This run uses the ASAP7 PDK with modified .lib files. The gates' delay, capacitance and power values were changed, so the results differ from those of the original ASAP7. The other PDK files (.lef, .gds, wire RC) are unchanged.

`src/rtl/vend_pkg.sv`:
```
// vend_pkg: shared types, coin encoding and widths for the vending controller
package vend_pkg;
  localparam int CREDIT_W = 8;
  localparam int TICK_W = 8;
  typedef enum logic [1:0] {S_IDLE, S_CREDIT, S_DISPENSE, S_CHANGE} state_t;
  localparam logic [1:0] COIN_5 = 2'b00;
  localparam logic [1:0] COIN_10 = 2'b01;
  localparam logic [1:0] COIN_25 = 2'b10;
  localparam logic [1:0] COIN_100 = 2'b11;
  function automatic logic [CREDIT_W-1:0] coin_value(input logic [1:0] code);
    return code == COIN_5 ? 8'd5 : code == COIN_10 ? 8'd10 : code == COIN_25 ? 8'd25 : 8'd100;
  endfunction
endpackage

```
`src/rtl/vend_if.sv`:
```
// vend_if: customer-side coin/select/cancel inputs and vend/change outputs
interface vend_if;
  import vend_pkg::*;
  logic coin_valid;
  logic [1:0] coin_code;
  logic sel_valid;
  logic [1:0] sel_item;
  logic cancel;
  logic [CREDIT_W-1:0] credit;
  logic coin_reject;
  logic sel_err;
  logic dispense;
  logic [1:0] item_out;
  logic change_valid;
  logic [CREDIT_W-1:0] change_amt;
  logic busy;
  modport master(
    output coin_valid, coin_code, sel_valid, sel_item, cancel,
    input credit, coin_reject, sel_err, dispense, item_out, change_valid, change_amt, busy
  );
  modport slave(
    input coin_valid, coin_code, sel_valid, sel_item, cancel,
    output credit, coin_reject, sel_err, dispense, item_out, change_valid, change_amt, busy
  );
endinterface

```
`src/rtl/vend_tick_timer.sv`:
```
// vend_tick_timer: clk_en tick counter with clear and terminal count at a loaded limit
module vend_tick_timer
  import vend_pkg::*;
(
  input  logic              clk,
  input  logic              reset,
  input  logic              clr,
  input  logic              run,
  input  logic              tick,
  input  logic [TICK_W-1:0] limit,
  output logic              done
);
  logic [TICK_W-1:0] cnt;
  assign done = run && tick && cnt == limit - TICK_W'(1);
  always_ff @(posedge clk or negedge reset)
    if (!reset) cnt <= '0;
    else if (clr) cnt <= '0;
    else if (run && tick) cnt <= cnt + TICK_W'(1);
endmodule

```
`src/rtl/vend_controller.sv`:
```
// vend_controller: coin credit, priced selection, timed dispense/change and timeout refund
module vend_controller
  import vend_pkg::*;
#(
  parameter int PRICE_A = 50,
  parameter int PRICE_B = 75,
  parameter int PRICE_C = 100,
  parameter int PRICE_D = 125,
  parameter int MAX_CREDIT = 200,
  parameter int DISP_TICKS = 3,
  parameter int TIMEOUT_TICKS = 30
) (
  input logic clk,
  input logic reset,
  input logic clk_en,
  vend_if.slave bus
);
  state_t state, nxt;
  logic [CREDIT_W-1:0] credit_n, amt_n, coin_v, price;
  logic [CREDIT_W:0] sum;
  logic [1:0] item_n;
  logic rej_n, err_n, acc, done;
  assign coin_v = coin_value(bus.coin_code);
  assign sum = {1'b0, bus.credit} + {1'b0, coin_v};
  assign price = bus.sel_item == 2'd0 ? CREDIT_W'(PRICE_A) :
                 bus.sel_item == 2'd1 ? CREDIT_W'(PRICE_B) :
                 bus.sel_item == 2'd2 ? CREDIT_W'(PRICE_C) : CREDIT_W'(PRICE_D);
  assign bus.dispense = state == S_DISPENSE;
  assign bus.change_valid = state == S_CHANGE;
  assign bus.busy = bus.dispense || bus.change_valid;
  // One timer serves both phases; any state change or accepted coin restarts it
  vend_tick_timer u_timer (
    .clk  (clk),
    .reset(reset),
    .clr  (nxt != state || acc),
    .run  (state == S_CREDIT || state == S_DISPENSE),
    .tick (clk_en),
    .limit(state == S_DISPENSE ? TICK_W'(DISP_TICKS) : TICK_W'(TIMEOUT_TICKS)),
    .done (done)
  );
  always_comb begin
    nxt = state;
    credit_n = bus.credit;
    amt_n = bus.change_amt;
    item_n = bus.item_out;
    rej_n = 1'b0;
    err_n = 1'b0;
    acc = 1'b0;
    case (state)
      S_IDLE: if (bus.coin_valid) begin
        credit_n = coin_v;
        acc = 1'b1;
        nxt = S_CREDIT;
      end
      S_CREDIT: if (bus.cancel || done) begin
        amt_n = bus.credit;
        credit_n = '0;
        rej_n = bus.coin_valid;
        nxt = S_CHANGE;
      end else if (bus.coin_valid) begin
        acc = sum <= (CREDIT_W+1)'(MAX_CREDIT);
        rej_n = !acc;
        credit_n = acc ? sum[CREDIT_W-1:0] : bus.credit;
      end else if (bus.sel_valid) begin
        if (bus.credit >= price) begin
          item_n = bus.sel_item;
          amt_n = bus.credit - price;
          credit_n = '0;
          nxt = S_DISPENSE;
        end else err_n = 1'b1;
      end
      S_DISPENSE: begin
        rej_n = bus.coin_valid;
        if (done) nxt = bus.change_amt != '0 ? S_CHANGE : S_IDLE;
      end
      default: begin
        rej_n = bus.coin_valid;
        if (clk_en) begin
          amt_n = '0;
          nxt = S_IDLE;
        end
      end
    endcase
  end
  always_ff @(posedge clk or negedge reset)
    if (!reset) begin
      state <= S_IDLE;
      bus.credit <= '0;
      bus.change_amt <= '0;
      bus.item_out <= '0;
      bus.coin_reject <= 1'b0;
      bus.sel_err <= 1'b0;
    end else begin
      state <= nxt;
      bus.credit <= credit_n;
      bus.change_amt <= amt_n;
      bus.item_out <= item_n;
      bus.coin_reject <= rej_n;
      bus.sel_err <= err_n;
    end
endmodule

```
`src/flat_wrapper.sv`:
```
// flat-port wrapper written by rule: the top's interface ports become plain ports
module vend_controller_flat import vend_pkg::*;
#(
  parameter int PRICE_A = 50,
  parameter int PRICE_B = 75,
  parameter int PRICE_C = 100,
  parameter int PRICE_D = 125,
  parameter int MAX_CREDIT = 200,
  parameter int DISP_TICKS = 3,
  parameter int TIMEOUT_TICKS = 30
)
  (clk, reset, clk_en, bus_coin_valid, bus_coin_code, bus_sel_valid, bus_sel_item, bus_cancel, bus_credit, bus_coin_reject, bus_sel_err, bus_dispense, bus_item_out, bus_change_valid, bus_change_amt, bus_busy);
  vend_if bus_i ();
  input logic clk;
  input logic reset;
  input logic clk_en;
  input wire logic [$bits(bus_i.coin_valid)-1:0] bus_coin_valid;
  input wire logic [$bits(bus_i.coin_code)-1:0] bus_coin_code;
  input wire logic [$bits(bus_i.sel_valid)-1:0] bus_sel_valid;
  input wire logic [$bits(bus_i.sel_item)-1:0] bus_sel_item;
  input wire logic [$bits(bus_i.cancel)-1:0] bus_cancel;
  output wire logic [$bits(bus_i.credit)-1:0] bus_credit;
  output wire logic [$bits(bus_i.coin_reject)-1:0] bus_coin_reject;
  output wire logic [$bits(bus_i.sel_err)-1:0] bus_sel_err;
  output wire logic [$bits(bus_i.dispense)-1:0] bus_dispense;
  output wire logic [$bits(bus_i.item_out)-1:0] bus_item_out;
  output wire logic [$bits(bus_i.change_valid)-1:0] bus_change_valid;
  output wire logic [$bits(bus_i.change_amt)-1:0] bus_change_amt;
  output wire logic [$bits(bus_i.busy)-1:0] bus_busy;
  assign bus_i.coin_valid = bus_coin_valid;
  assign bus_i.coin_code = bus_coin_code;
  assign bus_i.sel_valid = bus_sel_valid;
  assign bus_i.sel_item = bus_sel_item;
  assign bus_i.cancel = bus_cancel;
  assign bus_credit = bus_i.credit;
  assign bus_coin_reject = bus_i.coin_reject;
  assign bus_sel_err = bus_i.sel_err;
  assign bus_dispense = bus_i.dispense;
  assign bus_item_out = bus_i.item_out;
  assign bus_change_valid = bus_i.change_valid;
  assign bus_change_amt = bus_i.change_amt;
  assign bus_busy = bus_i.busy;
  vend_controller #(.PRICE_A(PRICE_A), .PRICE_B(PRICE_B), .PRICE_C(PRICE_C), .PRICE_D(PRICE_D), .MAX_CREDIT(MAX_CREDIT), .DISP_TICKS(DISP_TICKS), .TIMEOUT_TICKS(TIMEOUT_TICKS)) u_core (.clk(clk), .reset(reset), .clk_en(clk_en), .bus(bus_i));
endmodule
```
`config.mk`:
```
export PLATFORM = asap7
export DESIGN_NAME = vend_controller_flat
export DESIGN_NICKNAME = d
export VERILOG_FILES = /design/src/rtl/vend_pkg.sv /design/src/rtl/vend_if.sv /design/src/rtl/vend_tick_timer.sv /design/src/rtl/vend_controller.sv /design/src/flat_wrapper.sv
export SDC_FILE = /design/constraint.sdc
export NUM_CORES = 1
export LEC_CHECK = 0
export BC_NLDM_LIB_FILES = /design/modified/asap7sc7p5t_AO_RVT_FF_nldm_211120.lib /design/modified/asap7sc7p5t_INVBUF_RVT_FF_nldm_220122.lib /design/modified/asap7sc7p5t_OA_RVT_FF_nldm_211120.lib /design/modified/asap7sc7p5t_SIMPLE_RVT_FF_nldm_211120.lib /design/modified/asap7sc7p5t_SEQ_RVT_FF_nldm_220123.lib
export BUFFER_PORTS_ARGS = -buffer_cell BUFx2_ASAP7_75t_R
export CORE_MARGIN = 2.5
export CORE_UTILIZATION = 64
export CORNER = BC
export DETAILED_ROUTE_END_ITERATION = 8
export GPL_TIMING_DRIVEN = 0
export HOLD_SLACK_MARGIN = 6.0
export PLACE_DENSITY = 0.95
export SYNTH_ARGS = -nofsm -noshare
export SYNTH_HDL_FRONTEND = slang
export SYNTH_HIERARCHICAL = 1
export SYNTH_MINIMUM_KEEP_SIZE = 0
export SYNTH_SLANG_ARGS = --single-unit
```
`constraint.sdc`:
```
# times in ps, capacitances in fF
create_clock -name clk -period 445 [get_ports clk]
set_input_delay 22.25 -clock clk [delete_from_list [all_inputs] [get_ports clk]]
set_output_delay 22.25 -clock clk [all_outputs]
set_load 1 [all_outputs]
```
`asap7_excerpts/config.mk`:
```
# Some lines of asap7/config.mk
# A value set with ?= is a default, which the design's own settings replace.
export DONT_USE_CELLS          = *x1p*_ASAP7* *xp*_ASAP7*
export DONT_USE_CELLS          += SDF* ICG*
export PLACE_DENSITY ?= 0.60
export MIN_ROUTING_LAYER       ?= M2
export MIN_CLK_ROUTING_LAYER   ?= M4
export MAX_ROUTING_LAYER       ?= M7
```
`asap7_excerpts/tech.lef`:
```
# Some lines of asap7/lef/asap7_tech_1x_201209.lef
LAYER M1
  TYPE ROUTING ;
  DIRECTION VERTICAL ;
  PITCH 0.036 ;
  WIDTH 0.018 ;
END M1
LAYER M2
  TYPE ROUTING ;
  DIRECTION HORIZONTAL ;
  WIDTH 0.018 ;
  PITCH 0.045 0.036 ;
END M2
LAYER M3
  TYPE ROUTING ;
  DIRECTION VERTICAL ;
  PITCH 0.036 ;
  WIDTH 0.018 ;
END M3
LAYER M4
  TYPE ROUTING ;
  DIRECTION HORIZONTAL ;
  PITCH 0.048 ;
  WIDTH 0.024 ;
END M4
LAYER M5
  TYPE ROUTING ;
  DIRECTION VERTICAL ;
  PITCH 0.048 ;
  WIDTH 0.024 ;
END M5
LAYER M6
  TYPE ROUTING ;
  DIRECTION HORIZONTAL ;
  PITCH 0.064 ;
  WIDTH 0.032 ;
END M6
LAYER M7
  TYPE ROUTING ;
  DIRECTION VERTICAL ;
  PITCH 0.064 ;
  WIDTH 0.032 ;
  TYPE ROUTING ;
  DIRECTION VERTICAL ;
END M7
# Some lines of asap7/lef/asap7sc7p5t_28_R_1x_220121a.lef
SITE asap7sc7p5t
  CLASS CORE ;
  SIZE 0.054 BY 0.270 ;
END asap7sc7p5t
```
`asap7_excerpts/setRC.tcl`:
```
# Some lines of asap7/setRC.tcl
# Resistance in kohm and capacitance in fF, per um of wire. Final timing uses extracted values instead.
set_layer_rc -layer M2 -resistance 4.62311E-02 -capacitance 1.84542E-01
set_layer_rc -layer M3 -resistance 3.63251E-02 -capacitance 1.53955E-01
set_layer_rc -layer M4 -resistance 2.03083E-02 -capacitance 1.89434E-01
set_layer_rc -layer M5 -resistance 1.93005E-02 -capacitance 1.71593E-01
set_layer_rc -layer M6 -resistance 1.18619E-02 -capacitance 1.76146E-01
set_layer_rc -layer M7 -resistance 1.25311E-02 -capacitance 1.47030E-01
set_wire_rc -signal -resistance 3.23151E-02 -capacitance 1.73323E-01
set_wire_rc -clock -resistance 5.13971E-02 -capacitance 1.44549E-01
```
`asap7_excerpts/modified/cells.lib`:
```
/* modified .lib (not the original values) */
/* An excerpt, not the whole library; the values are the modified ones that the flow read. It holds,
   for a selection of cell families, the type with the most instances after synthesis (run 1). Some
   cells of the worst setup path after synthesis (run 1) are included. Delay tables are given for
   some arcs of that path, cut to the rows and columns near its slews and loads. Of an arc's
   conditions, only those that set its delay on the path are kept. The other tables are samples, cut
   to their first index points. Units and nominal conditions, the same in each file, are given once.
   Other cells, attributes and tables are omitted. */
/* /design/modified/asap7sc7p5t_AO_RVT_FF_nldm_211120.lib (modified) */
library (asap7sc7p5t_AO_RVT_FF_nldm_211120) {
  delay_model : table_lookup;
  capacitive_load_unit (1,ff);
  leakage_power_unit : "1pW";
  time_unit : "1ps";
  voltage_unit : "1V";
  input_threshold_pct_fall : 50;
  input_threshold_pct_rise : 50;
  nom_voltage : 0.77;
  output_threshold_pct_fall : 50;
  output_threshold_pct_rise : 50;
  slew_lower_threshold_pct_fall : 10;
  slew_lower_threshold_pct_rise : 10;
  slew_upper_threshold_pct_fall : 90;
  slew_upper_threshold_pct_rise : 90;
  lu_table_template (delay_template_7x7_x1) {
    variable_1 : input_net_transition;
    variable_2 : total_output_net_capacitance;
  }
  cell (AO21x1_ASAP7_75t_R) {
    area : 0.08748;
    leakage_power () {
      value : 154.188;
    }
    pin (Y) {
      direction : output;
      function : "(A1 * A2) + (B)";
    }
    pin (A1) {
      direction : input;
      capacitance : 0.632408;
    }
    pin (A2) {
      direction : input;
      capacitance : 0.646856;
    }
    pin (B) {
      direction : input;
      capacitance : 0.647152;
    }
  }
  cell (AOI21x1_ASAP7_75t_R) {
    area : 0.11664;
    pin (Y) {
      direction : output;
      function : "(!A1 * !B) + (!A2 * !B)";
      timing () {
        related_pin : "A1";
        timing_sense : negative_unate;
        timing_type : combinational;
        cell_fall (delay_template_7x7_x1) {
          index_1 ("10, 20");
          index_2 ("0.36, 0.72, 1.44");
          values ( \
            "4.7416, 5.38316, 6.47406", \
            "5.90978, 6.71677, 8.17404" \
          );
        }
      }
    }
    pin (A1) {
      direction : input;
      capacitance : 1.26459;
    }
    pin (A2) {
      direction : input;
      capacitance : 1.11157;
    }
    pin (B) {
      direction : input;
      capacitance : 1.26645;
    }
  }
}
/* /design/modified/asap7sc7p5t_INVBUF_RVT_FF_nldm_220122.lib (modified) */
library (asap7sc7p5t_INVBUF_RVT_FF_nldm_211120) {
  lu_table_template (delay_template_7x7_x1) {
    variable_1 : input_net_transition;
    variable_2 : total_output_net_capacitance;
  }
  cell (BUFx12f_ASAP7_75t_R) {
    area : 0.26244;
    pin (Y) {
      direction : output;
      function : "A";
      timing () {
        related_pin : "A";
        timing_sense : positive_unate;
        timing_type : combinational;
        cell_rise (delay_template_7x7_x1) {
          index_1 ("10, 20");
          index_2 ("5.76, 11.52, 23.04");
          values ( \
            "13.423, 15.2969, 18.5411", \
            "15.9361, 17.8316, 21.0895" \
          );
        }
      }
    }
    pin (A) {
      direction : input;
      capacitance : 3.22617;
    }
  }
  cell (BUFx2_ASAP7_75t_R) {
    area : 0.0729;
    leakage_power () {
      value : 95.6765;
    }
    pin (Y) {
      direction : output;
      function : "A";
    }
    pin (A) {
      direction : input;
      capacitance : 0.715532;
    }
  }
  cell (INVx1_ASAP7_75t_R) {
    area : 0.04374;
    leakage_power () {
      value : 44.6842;
    }
    pin (Y) {
      direction : output;
      function : "!A";
      timing () {
        related_pin : "A";
        timing_sense : negative_unate;
        timing_type : combinational;
        cell_fall (delay_template_7x7_x1) {
          index_1 ("20, 40, 80");
          index_2 ("1.44, 2.88, 5.76, 11.52, 23.04");
          values ( \
            "7.11214, 10.0512, 14.8744, 24.1048, 42.7251", \
            "9.11169, 13.086, 19.0749, 28.6348, 47.2303", \
            "11.5675, 16.8147, 24.9388, 37.1245, 56.0817" \
          );
        }
      }
    }
    pin (A) {
      direction : input;
      capacitance : 0.813622;
    }
  }
}
/* /design/modified/asap7sc7p5t_OA_RVT_FF_nldm_211120.lib (modified) */
library (asap7sc7p5t_OA_RVT_FF_nldm_211120) {
  lu_table_template (delay_template_7x7_x1) {
    variable_1 : input_net_transition;
    variable_2 : total_output_net_capacitance;
  }
  cell (OA21x2_ASAP7_75t_R) {
    area : 0.10206;
    leakage_power () {
      value : 250.993;
    }
    pin (Y) {
      direction : output;
      function : "(A1 * B) + (A2 * B)";
      timing () {
        related_pin : "B";
        timing_sense : positive_unate;
        timing_type : combinational;
        when : "(A1 * !A2)";
        cell_rise (delay_template_7x7_x1) {
          index_1 ("5, 10, 20");
          index_2 ("1.44, 2.88");
          values ( \
            "17.1938, 19.8978", \
            "18.167, 20.8693", \
            "20.0675, 22.7659" \
          );
        }
      }
    }
    pin (A1) {
      direction : input;
      capacitance : 0.599806;
    }
    pin (A2) {
      direction : input;
      capacitance : 0.629035;
    }
    pin (B) {
      direction : input;
      capacitance : 0.617231;
    }
  }
}
/* /design/modified/asap7sc7p5t_SIMPLE_RVT_FF_nldm_211120.lib (modified) */
library (asap7sc7p5t_SIMPLE_RVT_FF_nldm_250407) {
  lu_table_template (delay_template_7x7) {
    variable_1 : input_net_transition;
    variable_2 : total_output_net_capacitance;
  }
  power_lut_template (power_template_7x7) {
    variable_1 : input_transition_time;
    variable_2 : total_output_net_capacitance;
  }
  cell (AND2x2_ASAP7_75t_R) {
    area : 0.08748;
    cell_leakage_power : 116.065;
    leakage_power () {
      value : 116.065;
    }
    pin (Y) {
      direction : output;
      function : "(A * B)";
    }
    pin (A) {
      direction : input;
      capacitance : 0.520285;
    }
    pin (B) {
      direction : input;
      capacitance : 0.53085;
    }
  }
  cell (AND4x1_ASAP7_75t_R) {
    area : 0.10206;
    pin (Y) {
      direction : output;
      function : "(A * B * C * D)";
      timing () {
        related_pin : "A";
        timing_sense : positive_unate;
        timing_type : combinational;
        cell_fall (delay_template_7x7) {
          index_1 ("5, 10, 20");
          index_2 ("0.72, 1.44, 2.88");
          values ( \
            "7.4718, 8.85038, 11.3634", \
            "8.65102, 10.0307, 12.5504", \
            "10.4396, 11.8718, 14.4294" \
          );
        }
      }
    }
    pin (A) {
      direction : input;
      capacitance : 0.604983;
    }
    pin (B) {
      direction : input;
      capacitance : 0.56475;
    }
    pin (C) {
      direction : input;
      capacitance : 0.563142;
    }
    pin (D) {
      direction : input;
      capacitance : 0.579652;
    }
  }
  cell (FAx1_ASAP7_75t_R) {
    area : 0.20412;
    cell_leakage_power : 319.946;
    leakage_power () {
      value : 319.946;
    }
    pin (CON) {
      direction : output;
      function : "(!A * !B) + (!A * !CI) + (!B * !CI)";
      timing () {
        related_pin : "A";
        timing_sense : negative_unate;
        timing_type : combinational;
        cell_rise (delay_template_7x7) {
          index_1 ("5, 10, 20");
          index_2 ("0.72, 1.44");
          values ( \
            "12.782, 16.2217", \
            "14.0144, 17.4656", \
            "16.2688, 19.7199" \
          );
        }
      }
    }
    pin (SN) {
      direction : output;
      function : "(A * B * !CI) + (A * !B * CI) + (!A * B * CI) + (!A * !B * !CI)";
    }
    pin (A) {
      direction : input;
      capacitance : 2.20674;
    }
    pin (B) {
      direction : input;
      capacitance : 2.42134;
    }
    pin (CI) {
      direction : input;
      capacitance : 1.78339;
    }
  }
  cell (NAND2x1_ASAP7_75t_R) {
    area : 0.08748;
    cell_leakage_power : 101.502;
    leakage_power () {
      value : 101.502;
    }
    pin (Y) {
      direction : output;
      function : "(!A) + (!B)";
      internal_power () {
        related_pin : "B";
        rise_power (power_template_7x7) {
          index_1 ("5, 10");
          index_2 ("0.72, 1.44");
          values ( \
            "0.220143, 0.240688", \
            "0.200784, 0.218608" \
          );
        }
      }
    }
    pin (A) {
      direction : input;
      capacitance : 1.20846;
    }
    pin (B) {
      direction : input;
      capacitance : 1.21022;
    }
  }
  cell (NAND3x1_ASAP7_75t_R) {
    area : 0.16038;
    pin (Y) {
      direction : output;
      function : "(!A) + (!B) + (!C)";
      timing () {
        related_pin : "B";
        timing_sense : negative_unate;
        timing_type : combinational;
        cell_rise (delay_template_7x7) {
          index_1 ("20, 40");
          index_2 ("0.72, 1.44");
          values ( \
            "12.9572, 15.0703", \
            "17.2289, 19.9425" \
          );
        }
      }
    }
    pin (A) {
      direction : input;
      capacitance : 1.59116;
    }
    pin (B) {
      direction : input;
      capacitance : 1.5478;
    }
    pin (C) {
      direction : input;
      capacitance : 1.49342;
    }
  }
  cell (NOR2x1_ASAP7_75t_R) {
    area : 0.08748;
    cell_leakage_power : 57.3411;
    leakage_power () {
      value : 57.3411;
    }
    pin (Y) {
      direction : output;
      function : "(!A * !B)";
      timing () {
        related_pin : "B";
        timing_sense : negative_unate;
        timing_type : combinational;
        cell_rise (delay_template_7x7) {
          index_1 ("10, 20");
          index_2 ("0.72, 1.44");
          values ( \
            "4.63097, 5.94096", \
            "5.74481, 7.49857" \
          );
        }
      }
    }
    pin (A) {
      direction : input;
      capacitance : 0.99139;
    }
    pin (B) {
      direction : input;
      capacitance : 1.00481;
    }
  }
  cell (OR2x2_ASAP7_75t_R) {
    area : 0.08748;
    pin (Y) {
      direction : output;
      function : "(A) + (B)";
      timing () {
        related_pin : "A";
        timing_sense : positive_unate;
        timing_type : combinational;
        cell_fall (delay_template_7x7) {
          index_1 ("10, 20");
          index_2 ("2.88, 5.76");
          values ( \
            "11.9541, 14.3736", \
            "13.2733, 15.69" \
          );
        }
      }
    }
    pin (A) {
      direction : input;
      capacitance : 0.757837;
    }
    pin (B) {
      direction : input;
      capacitance : 0.755095;
    }
  }
  cell (OR3x1_ASAP7_75t_R) {
    area : 0.08748;
    cell_leakage_power : 91.0084;
    leakage_power () {
      value : 91.0084;
    }
    pin (Y) {
      direction : output;
      function : "(A) + (B) + (C)";
    }
    pin (A) {
      direction : input;
      capacitance : 0.862877;
    }
    pin (B) {
      direction : input;
      capacitance : 0.809407;
    }
    pin (C) {
      direction : input;
      capacitance : 0.853074;
    }
  }
  cell (TIEHIx1_ASAP7_75t_R) {
    area : 0.04374;
    cell_leakage_power : 1.90266;
    leakage_power () {
      value : 1.90266;
    }
    pin (H) {
      direction : output;
      function : "1";
    }
  }
  cell (XNOR2x2_ASAP7_75t_R) {
    area : 0.16038;
    cell_leakage_power : 260.877;
    leakage_power () {
      value : 260.877;
    }
    pin (Y) {
      direction : output;
      function : "(A * B) + (!A * !B)";
      timing () {
        related_pin : "A";
        timing_sense : non_unate;
        timing_type : combinational;
        cell_rise (delay_template_7x7) {
          index_1 ("5, 10");
          index_2 ("1.44, 2.88, 5.76");
          values ( \
            "17.2103, 19.0922, 22.471", \
            "18.1693, 20.0557, 23.4311" \
          );
        }
      }
      internal_power () {
        related_pin : "B";
        rise_power (power_template_7x7) {
          index_1 ("5, 10");
          index_2 ("1.44, 2.88, 5.76");
          values ( \
            "1.16595, 1.18435, 1.19996", \
            "1.15481, 1.17211, 1.18868" \
          );
        }
      }
    }
    pin (A) {
      direction : input;
      capacitance : 1.02813;
    }
    pin (B) {
      direction : input;
      capacitance : 0.963623;
    }
  }
}
/* /design/modified/asap7sc7p5t_SEQ_RVT_FF_nldm_220123.lib (modified) */
library (asap7sc7p5t_SEQ_RVT_FF_nldm_220123) {
  lu_table_template (delay_template_7x7) {
    variable_1 : input_net_transition;
    variable_2 : total_output_net_capacitance;
  }
  power_lut_template (passive_power_template_7x1) {
    variable_1 : input_transition_time;
  }
  cell (DFFASRHQNx1_ASAP7_75t_R) {
    area : 0.37908;
    leakage_power () {
      value : 390.876;
    }
    pin (QN) {
      direction : output;
      function : "IQN";
      timing () {
        related_pin : "CLK";
        timing_sense : non_unate;
        timing_type : rising_edge;
        cell_rise (delay_template_7x7) {
          index_1 ("5, 10");
          index_2 ("0.72, 1.44");
          values ( \
            "31.4023, 34.4044", \
            "32.6902, 35.7008" \
          );
        }
      }
    }
    pin (CLK) {
      direction : input;
      capacitance : 0.618877;
      internal_power () {
        when : "(!D * !RESETN * !SETN * !QN)";
        rise_power (passive_power_template_7x1) {
          index_1 ("5, 10, 20");
          values ( \
            "0.26091, 0.257135, 0.253478" \
          );
        }
      }
    }
    pin (D) {
      direction : input;
      capacitance : 0.766818;
    }
    pin (RESETN) {
      direction : input;
      capacitance : 0.987578;
    }
    pin (SETN) {
      direction : input;
      capacitance : 1.43229;
    }
    ff (IQN,IQNN) {
      clear : "!SETN";
      clocked_on : "CLK";
      next_state : "!D";
      preset : "!RESETN";
    }
  }
}
```
(results with the modified .lib)
======== The excerpt's cells in the synthesized netlist (run 1) ========
instances and area
  library cell                   count  area of all instances (sq um)
  INVx1                          35     1.531
  DFFASRHQNx1                    30     11.372
  NAND2x1                        24     2.100
  AO21x1                         22     1.925
  OA21x2                         18     1.837
  XNOR2x2                        13     2.085
  OR3x1                          13     1.137
  AND2x2                         11     0.962
  NOR2x1                         11     0.962
  AOI21x1                        9      1.050
  BUFx2                          8      0.583
  AND4x1                         7      0.714
  OR2x2                          7      0.612
  FAx1                           3      0.612
  TIEHIx1                        2      0.087
  BUFx12f                        1      0.262
  NAND3x1                        1      0.160
  types not in the excerpt (25)  91     11.591
  all cells                      306    39.585

======== Worst setup path after synthesis (run 1), arc by arc ========
OpenSTA, ideal clock, no wires.
launch
  path type ............................... register to register
  clock arrival at the launching flip-flop .. 0.0 ps
arcs
  library cell  pins       edges         input transition (ps)  load capacitance (fF)  cell delay (ps)
  DFFASRHQNx1   CLK to QN  rise to rise  0.0                    0.72                   30.1
  BUFx2         A to Y     rise to rise  11.4                   7.34                   23.5
  INVx1         A to Y     rise to fall  24.9                   4.82                   14.2
  NAND2x1       A to Y     fall to rise  19.6                   10.22                  35.4
  INVx1         A to Y     rise to fall  61.5                   7.08                   24.8
  NAND3x1       B to Y     fall to rise  32.5                   1.25                   17.4
  AOI21x1       A1 to Y    rise to fall  18.4                   0.60                   6.3
  AND4x1        A to Y     fall to fall  9.3                    0.42                   7.9
  OA211x2       B to Y     fall to fall  3.5                    2.28                   28.4
  OR2x2         A to Y     fall to fall  14.2                   4.68                   14.0
  OR3x1         C to Y     fall to fall  9.4                    3.70                   17.4
  NOR2x1        B to Y     fall to rise  13.5                   1.33                   6.3
  OA21x2        B to Y     rise to rise  8.2                    0.65                   16.3
  AO21x2        A2 to Y    rise to rise  7.0                    1.65                   11.2
  BUFx6f        A to Y     rise to rise  6.4                    9.58                   15.4
  BUFx12f       A to Y     rise to rise  13.1                   8.50                   15.1
  OA21x2        A1 to Y    rise to rise  8.8                    0.77                   16.7
at the end point
  arrival time ............................ 300.4 ps
  data required time ...................... 432.5 ps
  path slack .............................. 132.1 ps

(results with the modified .lib)
==> results of run 1 <==
-- cell type report --
| cell class | count | area (um^2) | share of cell area [%] |
|---|---|---|---|
| Buffer | 17 | 1.84 | 3.97 |
| Clock buffer | 8 | 0.846 | 1.83 |
| Inverter | 36 | 1.62 | 3.50 |
| Multi-Input combinational cell | 220 | 24.6 | 53.2 |
| Sequential cell | 30 | 11.4 | 24.6 |
| Tap cell | 56 | 1.63 | 3.53 |
| Tie cell | 41 | 1.79 | 3.88 |
| Timing Repair Buffer | 35 | 2.55 | 5.51 |
-- worst register-to-register path: cells and delay by family (launching register included) --
kind                   cells  stage delay, ps
and+or+nand+nor            6             110
DFF                        1              37
buffers and inverters      5             103
AOI/OAI and AO/OA          5              84
-- logic make-up (layout without fill, tap and decap cells) --
kind of cell / count (synthesis) / in the layout / synth area share, %
AOI/OAI and AO/OA: 92 / 92 / 26.7
xor gates and xnor gates: 27 / 27 / 11.0
adders and majority gates: 6 / 6 / 2.54
buffers and inverters: 53 / 96 / 8.73
DFF: 30 / 30 / 28.7
other: 3 / 41 / 0.331
and+or+nand+nor: 95 / 95 / 22.0
-- through the flow --
stage,hold WS (ps),instances,worst slack [ps]
floorplan,7.88,344,132
global placement,37.3,431,112
detailed placement,37.4,431,108
CTS,8.03,443,103
global route,9.34,443,87.7
finish,9.20,443,100
-- routing by layer --
layer	vias to the layer above	share of wire (%)	track usage [%]	routed length (um)
M3	238	52	13.5	438
M6	0	0	0	0
M1	1173	-	-	-
M2	1709	33	12.9	283
M5	0	2.1	1.25	18
M7	-	0	0	0
M4	23	12	2.29	105
-- sequential cells by signal (all words and copies together) (netlist names) --
register / cells
u_core/state: 2
u_core/bus.coin_reject: 1
u_core/bus.sel_err: 1
u_core/bus.credit: 8
u_core/bus.item_out: 2
u_core/u_timer/cnt: 8
u_core/bus.change_amt: 8
-- final timing paths --
check,start,end
worst max register to register,u_core/state[1],u_core/bus.credit[2]
worst min register to register,u_core/bus.change_amt[6],u_core/bus.change_amt[6]
worst max-delay path,u_core/state[1],u_core/bus.credit[2]
min in group asynchronous,reset,u_core/bus.change_amt[4]
max in group asynchronous,reset,u_core/bus.credit[3]
worst min-delay path,bus_cancel,u_core/bus.coin_reject
-- synthesized netlist by cell type, types with 3 or more instances --
master	number
AOI21x1	9
OR4x1	5
NAND2x1	24
AO221x1	5
OAI21x1	8
XOR2x2	11
AO22x1	3
AND2x2	11
AND4x1	7
MAJx2	3
OA21x2	18
OA211x2	8
BUFx2	8
BUFx6f	5
FAx1	3
NOR2x1	11
XNOR2x2	13
BUFx3	3
INVx1	35
OR3x1	13
AO32x1	9
OAI22x1	3
AO21x1	22
OR2x2	7
AND3x1	11
DFFASRHQNx1	30
-- power by group through the flow --
stage / Sequential [W] / Clock [W] / Combinational [W]
CTS: 0.000141 / 0.0000761 / 0.000582
floorplan: 0.000138 / 0 / 0.000499
global route: 0.000143 / 0.0000788 / 0.000609
finish: 0.000141 / 0.0000766 / 0.000584
detailed placement: 0.000143 / 0 / 0.000580
global placement: 0.000141 / 0 / 0.000572
==> run summary, run 1 <==
Total GRT Usage: 6.24%
Post-DP HPWL: 654 um
TritonCTS Buffers: 5
WP data arrival: 374 ps
Commonest non-fill, non-tap cell in the layout: BUFx2
Hold buffers post-CTS: 4
Post-CTS Resized: 0
Async SR Flop Fraction: 100%
Fin. max-slew vios: 0
Yosys warnings: 34
HP Class: primary input to flop
Worst Reg-to-Reg Cells: 16
Commonest non-fill, non-tap cells in the layout: 49 x BUFx2, 35 x INVx1, 35 x TIEHIx1
Final design utilization: 78.7%
Die ar.: 165 um^2
Internal power: 0.000419 W
Drt wl/cell: 1.91 um
Cell Rows: 28
Area growth from synthesis to layout: 16.9%
Drt total wl: 845 um
Initial cell density of the core: 67.3%
Nets: 399
Rel. slew slack: 62.1%
GR Overflow Total: 0
# setup viols final: 0
CTS tree: built
Post-Syn Instances: 306
Final Hold Fails: 0
Die H: 12.9 um
Share of cells above drive strength 1: 35.7%
CP top delay family: simple AND/OR/NAND/NOR gates
Post-DRT Antenna Nets: 0
Setup TNS: 0 ps
Max Cap Viol: 0
Seq pwr share: 17.6%
Post-synth top area share: 28.7%
DP Area: 45.1 um^2
Pin count of the biggest net entering global routing: 31
Horiz. Die Dim: 12.9 um
Global placement routability congestion: 0.572
Crit. path cell count: 16
RSZ-0062 raised after global routing: no
Sw Ratio: 47.7%
Top FF cell, synth: DFFASRHQNx1
CP bufs+invs: 5
FMAX: 2.90 GHz
Cell Chain, Critical Path: BUFx2 > INVx1 > NAND2x1 > INVx1 > NAND3x1 > AOI21x1 > AND4x1 > OA211x2 > OR2x2 > OR3x1 > NOR2x1 > OA21x2 > AO21x2 > BUFx6f > BUFx12f > OA21x2
First-pass GRT wire length: 1.37 mm
DR pass1 iterations: 4
Final non-filler cell area: 46.3 um^2
CTS sink cnt: 30
Critical path startpoint category: flop
Max incr delay on CP: 39 ps
Clk network pwr share: 9.6%
Post-synthesis sequential area ratio: 28.7%
Crit path time final: 345 ps
Run status: finished, final reports clean
Clock root cell: BUFx2
Slowest CP cell: NAND2x1
Placeable Area: 58.8 um^2
Vias in the first global route: 2877
IO Pins: 33
Layout fillers: 283
Clock slew at reported path FFs: 26 ps
H-tree Lvls: 2
1st-iter DRT viols: 47
Post-DR vias/cell: 7.09
Max VDD drop: 4040 uV
Tightest Pin Transition: 121 ps
Pwr Density: 17300 nW/um^2
Setup CP Type: flop to flop
Yosys cell types: 42
DRC: 0
Final period utilization: 77.5%
Layout Skew: 3.37 ps
Register bit total from synthesis: 30
Crit-path max FO: 11
Overall Power: 0.000802 W
Logic pwr share: 72.9%
Critical Path RT: 475 ps
PortBufs: 31
Clk buf depth: 2
Switching pwr: 0.000383 W
Worst-skew pair later-pin latency: 41 ps
Antenna diode count: 0
Reg2reg setup slack: 100 ps
Post-CTS setup buffer count: 0
Via count: 3143
Largest area contributor in the netlist: DFFASRHQNx1
Mapped cell area: 39.6 um^2
Worst hold stages: 4
Syn avg cell area: 0.129 um^2
Synth area leaders: DFFASRHQNx1 29%, NAND2x1 5.3%, XNOR2x2 5.3%
Critical path endpoint category: flop
Leakage: 39.9 nW
No activity file was read; power rests on OpenSTA's default activity.
==> inputs of run 2 (changes only) <==
--- a/config.mk
+++ b/config.mk
@@ -8,12 +8,12 @@
 export BC_NLDM_LIB_FILES = /design/modified/asap7sc7p5t_AO_RVT_FF_nldm_211120.lib /design/modified/asap7sc7p5t_INVBUF_RVT_FF_nldm_220122.lib /design/modified/asap7sc7p5t_OA_RVT_FF_nldm_211120.lib /design/modified/asap7sc7p5t_SIMPLE_RVT_FF_nldm_211120.lib /design/modified/asap7sc7p5t_SEQ_RVT_FF_nldm_220123.lib
 export BUFFER_PORTS_ARGS = -buffer_cell BUFx2_ASAP7_75t_R
 export CORE_MARGIN = 2.5
-export CORE_UTILIZATION = 64
+export CORE_UTILIZATION = 60
 export CORNER = BC
 export DETAILED_ROUTE_END_ITERATION = 8
 export GPL_TIMING_DRIVEN = 0
 export HOLD_SLACK_MARGIN = 6.0
-export PLACE_DENSITY = 0.95
+export PLACE_DENSITY = 0.92
 export SYNTH_ARGS = -nofsm -noshare
 export SYNTH_HDL_FRONTEND = slang
 export SYNTH_HIERARCHICAL = 1
==> constraint.sdc (replaced) <==
# times in ps, capacitances in fF
create_clock -name clk -period 350 [get_ports clk]
set_input_delay 17.5 -clock clk [delete_from_list [all_inputs] [get_ports clk]]
set_output_delay 17.5 -clock clk [all_outputs]
set_load 1 [all_outputs]
(results with the modified .lib)
==> run summary, run 2 (same netlist as run 1, synthesis figures left out) <==
Layout fillers: 321
Top flop regs: u_core/bus.change_amt x8, u_core/bus.credit x8, u_core/u_timer/cnt x8
WP data arrival: 368 ps
Clk buf depth: 2
Placeable Area: 63.0 um^2
GR Overflow Total: 0
Worst hold stages: 5
Reg2reg end: u_core/u_timer/cnt[1]
Worst-skew pair later-pin latency: 41 ps
HP Class: primary input to flop
Reg2reg setup slack: 18 ps
Post-DRT Antenna Nets: 0
H-tree Lvls: 2
M2 Resource Use GR: 12.0%
Register area: 11.4 um^2
Via count: 3014
Post-DP HPWL: 620 um
Worst reg2reg startpoint: u_core/state[0]
Drt wl/cell: 1.75 um
Nets: 402
FMAX: 3.02 GHz
Internal power: 0.000535 W
Die H: 13.1 um
Vias in the first global route: 2761
Clock root cell: BUFx2
Final Hold Fails: 0
PortBufs: 31
Final period utilization: 94.7%
CTS sink cnt: 30
Cell Chain, Critical Path: BUFx2 > INVx1 > NAND2x1 > NAND2x1 > NAND2x1 > AOI21x1 > AND4x1 > OA211x2 > OR2x2 > OR3x1 > NOR2x1 > BUFx2 > AO221x1 > INVx1 > OA211x2
Post-CTS setup buffer count: 0
First-pass GRT wire length: 1.28 mm
Post-DR vias/cell: 6.73
HP Start: bus_cancel
Commonest non-fill, non-tap cell in the layout: BUFx2
Commonest non-fill, non-tap cells in the layout: 52 x BUFx2, 35 x INVx1, 35 x TIEHIx1
Critical Path RT: 386 ps
1st-iter DRT viols: 98
Leakage: 40.2 nW
Layout Skew: 4.33 ps
Antenna diode count: 0
Footprint of the multi-input gates: 24.7 um^2
Die ar.: 172 um^2
Critical path startpoint category: flop
Final design utilization: 74.0%
DR pass1 iterations: 4
Pwr Density: 21800 nW/um^2
Rel. slew slack: 59.5%
Max incr delay on CP: 36 ps
CTS tree: built
Slowest CP cell: DFFASRHQNx1
Drt total wl: 786 um
Tightest Pin Transition: 130 ps
Logic pwr share: 73.1%
Pin count of the biggest net entering global routing: 31
Setup CP Type: flop to flop
IO Pins: 33
Setup TNS: 0 ps
Critical path endpoint category: flop
Run status: finished, final reports clean
GR Layer Usage M3: 11.0%
Sw Ratio: 47.4%
TritonCTS Buffers: 5
Area growth from synthesis to layout: 17.8%
GR Util M4: 1.96%
Fin. max-slew vios: 0
# setup viols final: 0
Crit path top cell by count: NAND2x1
Max Cap Viol: 0
Clock slew at reported path FFs: 25 ps
RSZ-0062 raised after global routing: no
Max VDD drop: 5140 uV
Switching pwr: 0.000481 W
Crit-path max FO: 10
Clk network pwr share: 9.5%
Cell Rows: 29
Endpoint, Worst Hold: u_core/bus.sel_err
DRC: 0
Worst Reg-to-Reg Cells: 15
Total GRT Usage: 5.41%
Share of cells above drive strength 1: 36.4%
Initial cell density of the core: 62.8%
Seq pwr share: 17.5%
GR peak layer: M2
Horiz. Die Dim: 13.1 um
Crit path time final: 332 ps
Global placement routability congestion: 0.577
[run 2: cell count changes in the layout (fill, tap and decap cells not counted)]
cell | before | now
NAND2x2 | 0 | 1
BUFx2 | 49 | 52
NAND2x1 | 24 | 23
[run 2: area by class of cell]
class | instances | share of cell area (%)
Multi-Input combinational cell | 220 | 53.0
Sequential cell | 30 | 24.4
Timing Repair Buffer | 38 | 5.94
Buffer | 17 | 3.94
Tie cell | 41 | 3.85
Tap cell | 58 | 3.63
Inverter | 36 | 3.47
Clock buffer | 8 | 1.81
[run 2: metrics by stage]
step / hold WS, ps / setup WS (ps) / std cells / total power [W] / area [um^2]
4_1_cts: 10.0 / 8.01 / 447 / 0.00101 / 46.5
3_5_place_dp: 37.8 / 12.3 / 433 / 0.000917 / 45.2
2_1_floorplan: 3.13 / 37.1 / 344 / 0.000810 / 41.2
3_3_place_gp: 37.3 / 14.7 / 433 / 0.000907 / 45.2
5_1_grt: 10.2 / 6.97 / 448 / 0.00105 / 46.6
6_report: 11.3 / 18.4 / 448 / 0.00102 / 46.6
[run 2: worst max-delay path by stage]
| stage | from | end | slack [ps] | cells past startpoint |
|---|---|---|---|---|
| 2_1_floorplan | u_core/state[1] | u_core/bus.credit[6] | 37 | 16 |
| 3_3_place_gp | u_core/state[1] | u_core/u_timer/cnt[1] | 15 | 15 |
| 3_5_place_dp | u_core/state[1] | u_core/u_timer/cnt[1] | 12 | 15 |
| 4_1_cts | u_core/state[1] | u_core/u_timer/cnt[1] | 8 | 15 |
| 5_1_grt | u_core/state[0] | u_core/u_timer/cnt[1] | 7 | 15 |
| 6_report | u_core/state[0] | u_core/u_timer/cnt[1] | 18 | 15 |
[run 2: timing repair]
action                                 in CTS  in global routing
hold buffers                                6                  1
setup endpoints to repair                   0                  9
resized for setup                           0                  1
endpoints found under the hold margin      37                  2
[run 2: power by group through the flow]
| stage | Combinational (W) | Clock [W] | Sequential (W) |
|---|---|---|---|
| after global placement | 0.000727 | 0 | 0.000180 |
| after CTS | 0.000740 | 0.0000959 | 0.000178 |
| final | 0.000743 | 0.0000961 | 0.000178 |
| after global routing | 0.000774 | 0.0000998 | 0.000181 |
| after floorplan | 0.000634 | 0 | 0.000176 |
| after detailed placement | 0.000736 | 0 | 0.000180 |
[run 2: worst max-delay path: cells and delay by family, from the launching register on]
family	cells	cell delay [ps]
buffers and inverters	4	81
AO/OA/AOI/OAI	4	89
AND/OR/NAND/NOR	7	115
flip-flops	1	36
[run 2: per-layer routing]
metal	vias to the layer above	wire, um
M3	182	403
M7	-	0
M1	1182	-
M4	22	81
M2	1628	286
M5	0	14
M6	0	0
==> inputs of run 3 (changes only) <==
--- a/config.mk
+++ b/config.mk
@@ -8,12 +8,12 @@
 export BC_NLDM_LIB_FILES = /design/modified/asap7sc7p5t_AO_RVT_FF_nldm_211120.lib /design/modified/asap7sc7p5t_INVBUF_RVT_FF_nldm_220122.lib /design/modified/asap7sc7p5t_OA_RVT_FF_nldm_211120.lib /design/modified/asap7sc7p5t_SIMPLE_RVT_FF_nldm_211120.lib /design/modified/asap7sc7p5t_SEQ_RVT_FF_nldm_220123.lib
 export BUFFER_PORTS_ARGS = -buffer_cell BUFx2_ASAP7_75t_R
 export CORE_MARGIN = 2.5
-export CORE_UTILIZATION = 60
+export CORE_UTILIZATION = 45
 export CORNER = BC
 export DETAILED_ROUTE_END_ITERATION = 8
 export GPL_TIMING_DRIVEN = 0
 export HOLD_SLACK_MARGIN = 6.0
-export PLACE_DENSITY = 0.92
+export PLACE_DENSITY = 0.66
 export SYNTH_ARGS = -nofsm -noshare
 export SYNTH_HDL_FRONTEND = slang
 export SYNTH_HIERARCHICAL = 1
(results with the modified .lib)
==> run summary, run 3 (same netlist as run 1, synthesis figures left out) <==
PortBufs: 31
Clock root cell: BUFx2
Run status: finished, final reports clean
Clock slew at reported path FFs: 26 ps
Share of cells above drive strength 1: 36.2%
1st-iter DRT viols: 89
Wire length on M2: 346 um
Cell Chain, Critical Path: BUFx2 > INVx1 > NAND2x1 > NAND2x1 > NAND2x1 > AOI21x1 > AND4x1 > OA211x2 > OR2x2 > OR3x1 > NOR2x1 > BUFx2 > AO221x1 > INVx1 > OA211x2
DR pass1 iterations: 3
Final period utilization: 95.1%
IO Pins: 33
Setup CP Type: flop to flop
Layout Skew: 3.63 ps
Rel. slew slack: 59.8%
Hold WS: 8.53 ps
CP top delay family: simple AND/OR/NAND/NOR gates
Crit path top cell by count: NAND2x1
Pwr Density: 21700 nW/um^2
Commonest non-fill, non-tap cells in the layout: 51 x BUFx2, 35 x INVx1, 35 x TIEHIx1
Vias in the first global route: 2736
Worst-skew pair later-pin latency: 40 ps
Initial cell density of the core: 47.8%
Crit path time final: 333 ps
Area growth from synthesis to layout: 18.2%
Tightest Pin Transition: 129 ps
CP bufs+invs: 4
Logic pwr share: 73.2%
Switching pwr: 0.000481 W
Top flop regs: u_core/bus.change_amt x8, u_core/bus.credit x8, u_core/u_timer/cnt x8
Via count: 3017
# setup viols final: 0
Fin. max-slew vios: 0
FMAX: 3.01 GHz
Pin count of the biggest net entering global routing: 31
Fin worst setup slack: 17.3 ps
Final Hold Fails: 0
Antenna diode count: 0
Post-DP HPWL: 658 um
Worst Reg-to-Reg Cells: 15
Crit-path max FO: 10
Die ar.: 207 um^2
WP data arrival: 369 ps
M4 WL: 65 um
DRC: 0
Post-DR vias/cell: 6.63
GR Overflow Total: 0
Setup WS pre-CTS: 10.7 ps
M3 WL: 403 um
Post-DRT Antenna Nets: 0
Critical path startpoint category: flop
Seq pwr share: 17.5%
Max Cap Viol: 0
TritonCTS Buffers: 5
Setup TNS: 0 ps
Critical path endpoint category: flop
Max VDD drop: 4800 uV
Max incr delay on CP: 36 ps
Slowest CP cell: DFFASRHQNx1
Internal power: 0.000535 W
Global placement routability congestion: 0.522
Sw Ratio: 47.4%
Cell Rows: 33
Layout fillers: 487
CTS sink cnt: 30
Horiz. Die Dim: 14.4 um
Nets: 401
First-pass GRT wire length: 1.34 mm
Crit. path cell count: 15
Drt wl/cell: 1.82 um
Critical Path RT: 386 ps
RSZ-0062 raised after global routing: no
HP Class: primary input to async pin
Total GRT Usage: 4.80%
H-tree Lvls: 2
Drt total wl: 829 um
Leakage: 40.1 nW
Commonest non-fill, non-tap cell in the layout: BUFx2
Clk buf depth: 2
Die H: 14.4 um
Placeable Area: 82.8 um^2
CTS tree: built
Clk network pwr share: 9.4%
Post-CTS setup buffer count: 0
-- run 3: changes by cell type in the layout (fill, tap and decap cells not counted) --
| cell | before | now |
|---|---|---|
| BUFx2 | 52 | 51 |
-- run 3: final cells by class --
cell class                      count  area (um^2)  share of cell area, %
Multi-Input combinational cell    220         24.7                   52.8
Sequential cell                    30         11.4                   24.3
Timing Repair Buffer               37         2.70                   5.77
Tap cell                           66         1.92                   4.11
Buffer                             17         1.84                   3.93
Tie cell                           41         1.79                   3.83
Inverter                           36         1.62                   3.46
Clock buffer                        8        0.846                   1.81
-- run 3: repair_timing --
action / in CTS / in global routing
resized for setup: 0 / 1
setup endpoints to repair: 0 / 9
endpoints found under the hold margin: 37 / 0
hold buffers: 6 / 0
-- run 3: layer usage --
metal	global-route usage (%)	up-vias	part of all wire, %
M3	9.42	119	49
M5	0.860	0	1.6
M7	0	-	0
M4	1.71	22	7.8
M6	0	0	0
M2	11.2	1698	42
M1	-	1178	-
-- run 3: power groups by stage --
stage	Combinational (W)	Sequential, W	Clock, W
after floorplan	0.000634	0.000176	0
after global placement	0.000736	0.000181	0
after detailed placement	0.000740	0.000181	0
after CTS	0.000744	0.000178	0.0000964
after global routing	0.000780	0.000181	0.000101
final	0.000743	0.000177	0.0000954
-- run 3: worst paths after layout --
path	from	to	slack, ps
min	reset	u_core/bus.credit[2]	9
max in group asynchronous	reset	u_core/u_timer/cnt[5]	312
min reg2reg	u_core/bus.change_amt[6]	u_core/bus.change_amt[6]	38
max reg2reg	u_core/state[0]	u_core/u_timer/cnt[1]	17
max	u_core/state[0]	u_core/u_timer/cnt[1]	17
min in group clk	clk_en	u_core/state[1]	13
-- run 3: worst reg2reg max path: stages, from the launching register on --
cell and delay (ps):
DFFASRHQNx1 36, BUFx2 25, INVx1 20, NAND2x1 30, NAND2x1 11, NAND2x1 27
AOI21x1 10, AND4x1 9, OA211x2 30, OR2x2 15, OR3x1 18, NOR2x1 7
BUFx2 25, AO221x1 18, INVx1 12, OA211x2 34
-- run 3: per-stage QoR --
stage	instance area, um^2	cells	power (W)	utilization, %
floorplan	41.2	344	0.000810	-
finish	46.8	455	0.00102	56.5
CTS	46.7	455	0.00102	56.4
global route	46.8	455	0.00106	56.5
global placement	45.4	441	0.000917	54.9
detailed placement	45.4	441	0.000921	54.9
